==> src/rtl/shift194_ctrl.sv <==
// shift194_ctrl: sequences an SN74LS194 through one parallel load followed by
// 0-4 shifts per accepted word, and exposes the outgoing serial bit stream.
module shift194_ctrl #(
  parameter int unsigned CNT_W = 8
) (
  input  logic             clk,
  input  logic             clr,
  input  logic             in_valid,
  output logic             in_ready,
  input  logic [3:0]       in_data,
  input  logic             in_dir,
  input  logic             in_fill,
  input  logic [2:0]       in_len,
  output logic [1:0]       set,
  output logic             ds,
  output logic [3:0]       P,
  input  logic [3:0]       q,
  output logic             serial_out,
  output logic             serial_valid,
  output logic             done,
  output logic [CNT_W-1:0] xfer_cnt
);

  localparam int unsigned LEN_W = 3;
  localparam logic [LEN_W-1:0] LEN_MAX = LEN_W'(4);

  typedef enum logic [1:0] {
    IDLE  = 2'd0,
    LOAD  = 2'd1,
    SHIFT = 2'd2
  } state_t;

  state_t           state;
  logic [3:0]       data_r;
  logic             dir_r;
  logic             fill_r;
  logic [LEN_W-1:0] len_r;
  logic [LEN_W-1:0] cnt;
  logic             done_r;
  logic             accept;

  assign accept = in_valid && (state == IDLE);

  // Sequencer state, captured word fields, shift counter and completion count.
  always_ff @(posedge clk or posedge clr) begin
    if (clr) begin
      state    <= IDLE;
      data_r   <= '0;
      dir_r    <= 1'b0;
      fill_r   <= 1'b0;
      len_r    <= '0;
      cnt      <= '0;
      done_r   <= 1'b0;
      xfer_cnt <= '0;
    end else begin
      done_r <= 1'b0;
      case (state)
        IDLE: begin
          if (accept) begin
            data_r <= in_data;
            dir_r  <= in_dir;
            fill_r <= in_fill;
            len_r  <= (in_len > LEN_MAX) ? LEN_MAX : in_len;
            state  <= LOAD;
          end
        end
        LOAD: begin
          if (len_r == '0) begin
            state    <= IDLE;
            done_r   <= 1'b1;
            xfer_cnt <= xfer_cnt + CNT_W'(1);
          end else begin
            cnt   <= len_r;
            state <= SHIFT;
          end
        end
        SHIFT: begin
          cnt <= cnt - LEN_W'(1);
          if (cnt == LEN_W'(1)) begin
            state    <= IDLE;
            done_r   <= 1'b1;
            xfer_cnt <= xfer_cnt + CNT_W'(1);
          end
        end
        default: state <= IDLE;
      endcase
    end
  end

  // Moore decode of the 194 mode and serial stream from state and captured fields.
  always_comb begin
    set          = 2'b00;
    serial_valid = 1'b0;
    serial_out   = 1'b0;
    in_ready     = 1'b0;
    case (state)
      IDLE: in_ready = 1'b1;
      LOAD: set = 2'b11;
      SHIFT: begin
        set          = dir_r ? 2'b01 : 2'b10;
        serial_valid = 1'b1;
        serial_out   = dir_r ? q[0] : q[3];
      end
      default: set = 2'b00;
    endcase
  end

  assign P    = data_r;
  assign ds   = fill_r;
  assign done = done_r;

endmodule

==> config.mk <==
export PLATFORM = ihp-sg13g2
export DESIGN_NAME = shift194_ctrl
export DESIGN_NICKNAME = d
export VERILOG_FILES = /design/src/rtl/shift194_ctrl.sv
export SDC_FILE = /design/constraint.sdc
export NUM_CORES = 1
export LEC_CHECK = 0
export BUFFER_PORTS_ARGS = -buffer_cell sg13g2_buf_1
export CAP_MARGIN = 15
export CELL_PAD_IN_SITES_DETAIL_PLACEMENT = 0
export CELL_PAD_IN_SITES_GLOBAL_PLACEMENT = 1
export CORE_MARGIN = 20
export CORE_UTILIZATION = 41
export CTS_CLUSTER_DIAMETER = 200
export DETAILED_ROUTE_END_ITERATION = 10
export PLACE_DENSITY = 0.78
export SLEW_MARGIN = 40
export SYNTH_ARGS = -nofsm -noshare
export SYNTH_HDL_FRONTEND = slang
export SYNTH_SLANG_ARGS = --single-unit
export TNS_END_PERCENT = 30
==> constraint.sdc <==
create_clock -name clk -period 1.34 [get_ports clk]
set_input_delay 0.067 -clock clk [delete_from_list [all_inputs] [get_ports clk]]
set_output_delay 0.067 -clock clk [all_outputs]
set_load 0.005 [all_outputs]
==> results of run 1 <==
## critical path: cells and delay by family (launching register included)
family                    cells  cell delay (ns)
AOI/OAI and AO/OA             1             0.14
DFF                           1             0.24
and+or+nand+nor               2             0.29
buffers and inverters         2             0.20
xor gates and xnor gates      1             0.12
## worst max path at each step
stage | startpoint | to | slack [ns]
after floorplan | state[1] | xfer_cnt[4] | 0.39
after global placement | state[0] | xfer_cnt[2] | 0.30
after detailed placement | state[0] | xfer_cnt[1] | 0.25
after CTS | state[0] | xfer_cnt[1] | 0.23
after global routing | state[0] | xfer_cnt[1] | 0.13
final | state[0] | xfer_cnt[1] | 0.23
## layout make-up
class                   count  area, um2  area share
clock inverters             1       5.44     0.00243
multi-input cells          68        753       0.336
flip-flops and latches     23       1130       0.503
inverters                   6       32.7      0.0146
repair buffers             38        278       0.124
clock buffers               5       45.4      0.0202
## flip-flops by register name, indices dropped and copies added (netlist names)
signal,cells
xfer_cnt,8
state,2
ds,1
cnt,3
P,4
dir_r,1
done,1
len_r,3
## power groups by stage
stage | sequential [mW] | combinational (mW) | clock (mW)
after floorplan | 1.42 | 0.412 | 0
after global placement | 1.45 | 0.565 | 0
after detailed placement | 1.45 | 0.578 | 0
after CTS | 1.44 | 0.579 | 0.217
after global routing | 1.47 | 0.636 | 0.239
final | 1.43 | 0.563 | 0.208
## synthesized netlist by cell type, drive strengths merged
master	count
a21o	2
a21oi	9
a221oi	1
a22oi	1
and2	2
and4	1
buf	2
dfrbpq	23
inv	6
mux2	8
nand2	10
nand2b	5
nand3	2
nand4	3
nor2	3
nor2b	4
nor3	2
o21ai	4
or2	1
xnor2	3
xor2	7
## layout by cell type (no fill, tap or decap)
master	count
a21o_1	2
a21oi_1	9
a221oi_1	1
a22oi_1	1
and2_1	2
and4_1	1
buf_1	37
buf_2	6
dfrbpq_1	23
inv_1	7
mux2_1	8
nand2_1	10
nand2b_1	5
nand3_1	2
nand4_1	3
nor2_1	3
nor2b_1	4
nor3_1	1
nor3_2	1
o21ai_1	4
or2_1	1
xnor2_1	3
xor2_1	7
## metal layers
| metal | wire (um) | track usage | vias to the layer above |
|---|---|---|---|
| Metal2 | 1750 | 0.0990 | 313 |
| Metal1 | - | - | 438 |
| Metal3 | 1340 | 0.0618 | 7 |
| Metal5 | 0 | 0 | - |
| Metal4 | 22 | 0 | 0 |
## kinds of logic (layout without fill, tap and decap cells)
group	Yosys count	in the layout
DFF	23	23
muxes	8	8
AOI/OAI and AO/OA	17	17
buffers and inverters	8	50
and+or+nand+nor	33	33
xor gates and xnor gates	10	10
## metrics by stage
stage / std cells / setup WS (ns) / util / hold WS [ns] / area [um2]
floorplan: 99 / 0.388 / - / 0.176 / 1950
global placement: 135 / 0.297 / 0.497 / 0.237 / 2190
detailed placement: 135 / 0.253 / 0.497 / 0.244 / 2190
CTS: 141 / 0.226 / 0.508 / 0.0268 / 2240
global route: 141 / 0.130 / 0.508 / 0.0217 / 2240
finish: 141 / 0.227 / 0.508 / 0.0348 / 2240
==> results.tsv, run 1 <==
stage	metric	value	unit
run_status	status	completed	
min_path	min_to	len_r[0]	
min_path	min_path_type	in -> reg	
sta	hold_viol	0	
floorplanning	core	4410	um2
critical_path	critPathSlowestCell	dfrbpq_1	
drt	num_vias	758	
critical_path	startpoint_type	flop	
critical_path	cpPeakStageDelay	0.24	ns
run	drv_cap	0	
sta	worst_pin_slew	0.253	ns
drt	routedWlPerCell	22.1	um
sta	fin_setup_tns	0	ns
critical_path	r2r_start	state[0]	
power_and_ir_drop	combPwrFrac	0.255	
floorplanning	die_w	109	um
clocking	cts_buffers	5	
critical_path	path_max_fanout	7	
global_routing	grt_max_degree	9	
synth	synth_compound_area_frac	0.0867	
critical_path	path_class	reg -> reg	
clocking	hold_buffers	0	
synth	synth_cell_types	23	
critical_path	crit_chain	inv_1, nand2_1, inv_1, nand3_1, a21oi_1, xor2_1	
synth	yosys_register_bits	23	
synth	yosysSeqAreaShare	0.579	
critical_path	cp.required	1.41	ns
synth	synthMuxAreaShare	0.0746	
floorplanning	die_h	109	um
drt	firstDrtPassIters	4	
clocking	path_clk_slew	0.06	ns
critical_path	reg2reg_depth	6	
drt	drt-total-wl	3110	um
power_and_ir_drop	power_frac_seq	0.650	
sta	final.period_utilization	0.831	
final_layout	fillerInstances	262	
clocking	ctsHtreeMaxLevel	2	
critical_path	ff2ff_setup_slack	0.23	ns
global_routing	grt_overflow_total	0	
global_routing	grt_antenna_before_repair	0	
power_and_ir_drop	internal_power	1.68	mW
drt	dr.first_iter.drc_count	29	
synth	synthTopCellsByArea	dfrbpq_1 58%, mux2_1 7.5%, xor2_1 5.2%	
sta	clock_skew	0.00511	ns
final_layout	drive_gt1_frac	0.0496	
power_and_ir_drop	fin_total_pwr	2.20	mW
place	gp_congestion	0.529	
sta	slew_viol_final	0	
min_path	hp-start	in_len[0]	
floorplanning	num_rows	17	
floorplanning	taps	0	
synth	yosysTopAreaCellShare	0.579	
drt	viasPerCell	5.38	
synth	syn_nets	115	
floorplanning	start_util	0.441	
global_routing	grt_pass1_vias	836	
power_and_ir_drop	p_clk_frac	0.094	
sta	setup_viol	0	
global_routing	grt_use_total	0.0390	
synth	avgSynthCellArea	19.6	um2
synth	synth_xor_area_frac	0.0746	
clocking	cts_resized	0	
min_path	hold_depth	3	
place	dp_hpwl	2560	um
drt	postRouteAntennaNets	0	
clocking	post-cts-setup-buffers	0	
drt	drc	0	
critical_path	r2r_end	xfer_cnt[1]	
clocking	clock_latency	0.19	ns
power_and_ir_drop	p_switching	0.527	mW
synth	synth_top_cell_by_area	dfrbpq_1	
synth	yosys.area_share.simple	0.151	
floorplanning	io_pins	35	
power_and_ir_drop	switching_share	0.239	
critical_path	cp-end-kind	flop	
sta	max_slew_margin	0.899	
sta	drv_fanout	0	
place	port-buffer-count	32	
sta	rsz0062_at_grt	no	
power_and_ir_drop	power_density	983	nW/um2
power_and_ir_drop	peakVddDrop	0.00594	V
sta	max_clock_freq	898	MHz
clocking	cts_root_buf	buf_2	
power_and_ir_drop	p_leak	144	nW
clocking	cts_buffer_depth	2	
floorplanning	die_area	11900	um2
final_layout	antennaDiodeCount	0	
critical_path	crit_top_cell	inv_1	
synth	synth_area	1950	um2
global_routing	grt_pass1_wl	5070	um
synth	yosysWarnings	1	
final_layout	syn_to_final_growth	15.2	%
final_layout	fin_nets	158	
synth	synth_comb_area_leader	simple AND/OR/NAND/NOR gates	
clocking	cts.sinks	23	
sta	fin_crit	1.11	ns
clocking	cts_tree	built	
synth	synthCells	99	
critical_path	critPathArrivalTime	1.18	ns
(Power assumes the default switching activity.)
==> inputs of run 2 (changes only) <==
Clock period 1.34 ns to 1.1 ns, I/O delays scaled along.
==> results.tsv, run 2 (synthesis results as in run 1) <==
stage	metric	value	unit
run_status	status	completed	
drt	drt-total-wl	3310	um
critical_path	cp-end-kind	flop	
clocking	path_clk_slew	0.06	ns
final_layout	layout_commonest_cell	buf_1	
drt	viasPerCell	5.52	
final_layout	most-common-layout-cells	41 x buf_1, 23 x dfrbpq_1, 10 x nand2_1	
final_layout	fin_area	2280	um2
place	port-buffer-count	32	
drt	dr_wl_metal4	18	um
critical_path	path_class	reg -> reg	
place	post-place-ws	0.0610	ns
drt	firstDrtPassIters	4	
power_and_ir_drop	power_density	1190	nW/um2
sta	fin_setup_tns	0	ns
power_and_ir_drop	peakVddDrop	0.00618	V
sta	max_clock_freq	977	MHz
clocking	ctsHtreeMaxLevel	2	
final_layout	fin_cells	145	
run	drv_cap	0	
sta	holdWs	0.0260	ns
clocking	hold_buffers	0	
critical_path	critPathSlowestCell	dfrbpq_1	
critical_path	r2r_start	state[0]	
final_layout	postLayoutCoreUtil	0.516	
drt	metal3_length	1380	um
sta	clock_skew	0.0102	ns
min_path	min_path_type	in -> reg	
clocking	clock_latency	0.20	ns
critical_path	crit_top_cell	inv_1	
critical_path	cp.required	1.17	ns
floorplanning	start_util	0.441	
floorplanning	taps	0	
critical_path	crit_chain	inv_1, nand2_1, inv_1, nand3_1, a21oi_1, xor2_1	
global_routing	grt_overflow_total	0	
critical_path	cpPeakStageDelay	0.25	ns
sta	fin_crit	1.02	ns
final_layout	syn_to_final_growth	17.0	%
clocking	cts_resized	0	
power_and_ir_drop	fin_total_pwr	2.71	mW
global_routing	grt_pass1_wl	5240	um
place	placedCellCount	138	
critical_path	crit_path_start	state[0]	
power_and_ir_drop	p_leak	143	nW
drt	wl_metal2	1900	um
clocking	post-cts-setup-buffers	0	
drt	postRouteAntennaNets	0	
min_path	hp-start	in_len[0]	
critical_path	startpoint_type	flop	
clocking	cts.sinks	23	
clocking	cts_buffer_depth	2	
sta	final.period_utilization	0.930	
final_layout	drive_gt1_frac	0.0483	
floorplanning	num_rows	17	
final_layout	regMostFlops	xfer_cnt	
global_routing	grt_use_total	0.0402	
drt	drc	0	
final_layout	antennaDiodeCount	0	
floorplanning	die_w	109	um
global_routing	grt_antenna_before_repair	0	
sta	setup_viol	0	
drt	routedWlPerCell	22.8	um
sta	drv_fanout	0	
clocking	cts_buffers	5	
place	dp_hpwl	2680	um
clocking	cts_root_buf	buf_2	
sta	slew_viol_final	0	
final_layout	fin_nets	162	
critical_path	critPathArrivalTime	1.09	ns
drt	dr.first_iter.drc_count	30	
floorplanning	io_pins	35	
drt	num_vias	801	
floorplanning	core	4410	um2
sta	max_slew_margin	0.901	
sta	rsz0062_at_grt	no	
final_layout	largest_register_ffs	8	
clocking	cts_tree	built	
place	placedInstanceArea	2210	um2
global_routing	grt_max_degree	9	
sta	hold_viol	0	
sta	fin_ws	0.0770	ns
floorplanning	die_h	109	um
sta	worst_pin_slew	0.248	ns
global_routing	grt_pass1_vias	823	
place	gp_congestion	0.528	
floorplanning	die_area	11900	um2
critical_path	path_max_fanout	7	
==> run 2: worst max-delay path: cells and delay by family, from the launching register on <==
family | cells | cell delay, ns
XOR/XNOR | 1 | 0.11
flip-flops | 1 | 0.25
buffers and inverters | 2 | 0.18
AO/OA/AOI/OAI | 1 | 0.13
AND/OR/NAND/NOR | 2 | 0.23
==> run 2: final timing paths <==
path	end	slack [ns]	cells after the start
worst max register to register	xfer_cnt[2]	0.08	6
worst max-delay path	xfer_cnt[2]	0.08	6
worst min register to register	xfer_cnt[7]	0.29	1
max in group asynchronous	xfer_cnt[1]	0.63	3
min in group asynchronous	xfer_cnt[6]	0.16	2
worst min-delay path	len_r[0]	0.03	3
==> run 2: cell type report <==
cell class / instances / area [um2]
multi-input cells: 68 / 753
clock buffers: 5 / 45.4
repair buffers: 42 / 312
fillers: 256 / 2140
flip-flops and latches: 23 / 1130
clock inverters: 1 / 5.44
inverters: 6 / 32.7
==> run 2: metal layers <==
layer,vias to the layer above,global-route usage,part of all wire
Metal3,6,0.0612,0.42
Metal4,0,0,0.0054
Metal1,447,-,-
Metal2,348,0.105,0.58
Metal5,-,0,0
==> run 2: power breakdown <==
part | internal, mW | switching (mW)
clock network | 0.0936 | 0.161
logic | 0.390 | 0.316
registers | 1.57 | 0.180
total | 2.05 | 0.658
==> inputs of run 3 (changes only) <==
Settings changed: CAP_MARGIN 15 to 0, PLACE_DENSITY 0.78 to 0.77.
==> results.tsv, run 3 (synthesis results as in run 1) <==
stage	metric	value	unit
place	placedCellCount	140	
floorplanning	core	4410	um2
sta	fin_ws	0.113	ns
floorplanning	num_rows	17	
final_layout	fin_nets	165	
final_layout	fin_area	2320	um2
clocking	cts_buffers	5	
critical_path	reg2reg_depth	6	
critical_path	path_class	reg -> reg	
min_path	hold_depth	3	
global_routing	grt_antenna_before_repair	0	
critical_path	ff2ff_setup_slack	0.11	ns
global_routing	grt_pass1_wl	5340	um
min_path	hp-start	in_len[1]	
drt	num_vias	808	
final_layout	fin_cells	148	
critical_path	cp.required	1.17	ns
clocking	hold_buffers	0	
floorplanning	die_area	11900	um2
floorplanning	taps	0	
place	placedInstanceArea	2230	um2
global_routing	grt_max_degree	9	
power_and_ir_drop	power_density	1180	nW/um2
sta	slew_viol_final	0	
sta	worst_pin_slew	0.215	ns
sta	max_clock_freq	1010	MHz
drt	firstDrtPassIters	4	
sta	hold_viol	0	
place	post-place-ws	0.0635	ns
sta	final.period_utilization	0.897	
global_routing	grt_overflow_total	0	
clocking	cts.sinks	23	
sta	setup_viol	0	
critical_path	critPathArrivalTime	1.06	ns
sta	rsz0062_at_grt	no	
final_layout	regMostFlops	xfer_cnt	
run	drv_cap	0	
final_layout	syn_to_final_growth	19.0	%
final_layout	most-common-layout-cells	41 x buf_1, 22 x dfrbpq_1, 10 x nand2_1	
critical_path	r2r_end	xfer_cnt[1]	
drt	dr.first_iter.drc_count	42	
global_routing	grt_use_total	0.0420	
critical_path	r2r_start	state[0]	
min_path	min_path_type	in -> reg	
clocking	path_clk_slew	0.06	ns
clocking	clock_latency	0.20	ns
power_and_ir_drop	peakVddDrop	0.00902	V
floorplanning	start_util	0.441	
clocking	ctsHtreeMaxLevel	2	
final_layout	largest_register_ffs	8	
drt	drt-total-wl	3290	um
final_layout	layout_commonest_cell	buf_1	
clocking	cts_root_buf	buf_2	
clocking	cts_tree	built	
final_layout	antennaDiodeCount	0	
final_layout	drive_gt1_frac	0.0743	
run_status	status	completed	
power_and_ir_drop	p_leak	142	nW
clocking	cts_buffer_depth	2	
drt	drc	0	
floorplanning	die_w	109	um
sta	drv_fanout	0	
drt	viasPerCell	5.46	
critical_path	startpoint_type	flop	
sta	fin_crit	0.987	ns
floorplanning	die_h	109	um
floorplanning	io_pins	35	
sta	clock_skew	0.00954	ns
final_layout	postLayoutCoreUtil	0.525	
place	port-buffer-count	32	
global_routing	grt_pass1_vias	879	
min_path	min_to	len_r[1]	
place	dp_hpwl	2660	um
sta	max_slew_margin	0.914	
critical_path	path_max_fanout	7	
drt	postRouteAntennaNets	0	
sta	fin_setup_tns	0	ns
place	gp_congestion	0.523	
drt	routedWlPerCell	22.2	um
critical_path	cp-end-kind	flop	
==> run 3: changes by cell type in the layout (fill, tap and decap cells not counted), sizes merged <==
cell	previous run	this run
buf	47	50
==> run 3: worst max-delay path, cell delays in order (launching register included) <==
cell and delay [ns]:
dfrbpq_2 0.22, inv_1 0.07, nand2_1 0.08, inv_1 0.09, nand3_1 0.15, a21oi_1 0.13
xor2_1 0.12
==> run 3: how the worst max path moves through the flow <==
stage	slack, ns	from	cells past startpoint	endpoint
3_3_place_gp	0.08	xfer_cnt[1]	4	xfer_cnt[7]
3_5_place_dp	0.06	xfer_cnt[1]	4	xfer_cnt[7]
6_report	0.11	state[0]	6	xfer_cnt[1]
4_1_cts	0.008	xfer_cnt[0]	4	xfer_cnt[7]
2_1_floorplan	0.15	state[1]	5	xfer_cnt[4]
5_1_grt	0.01	state[0]	6	xfer_cnt[1]
==> run 3: where the power goes <==
part           internal, mW  switching (mW)
logic                 0.407           0.323
clock network        0.0935           0.160
registers              1.57           0.175
total                  2.07           0.658
==> run 3: routing by layer <==
layer / GRT usage / vias to the layer above / wire [um]
Metal1: - / 451 / -
Metal2: 0.105 / 353 / 1870
Metal3: 0.0675 / 4 / 1400
Metal4: 0 / 0 / 23
Metal5: 0 / - / 0
==> run 3: metrics by stage <==
step                hold WS [ns]  power [mW]
floorplan                  0.164        2.23
global placement           0.225        2.48
detailed placement         0.231        2.51
CTS                       0.0168        2.76
global route             0.00697        2.91
finish                    0.0263        2.73
==> run 3: layout make-up <==
cell class	instances	area, um2
clock buffer	5	45.4
clock inverter	1	5.44
multi-input combinational	68	753
inverter	6	32.7
fill	254	2100
timing repair buffer	45	350
sequential	23	1130
==> run 3: timing repair <==
item / CTS / global route
gates resized for setup: 0 / 2
setup buffers: 0 / 2
endpoints found under the setup margin: 0 / 8
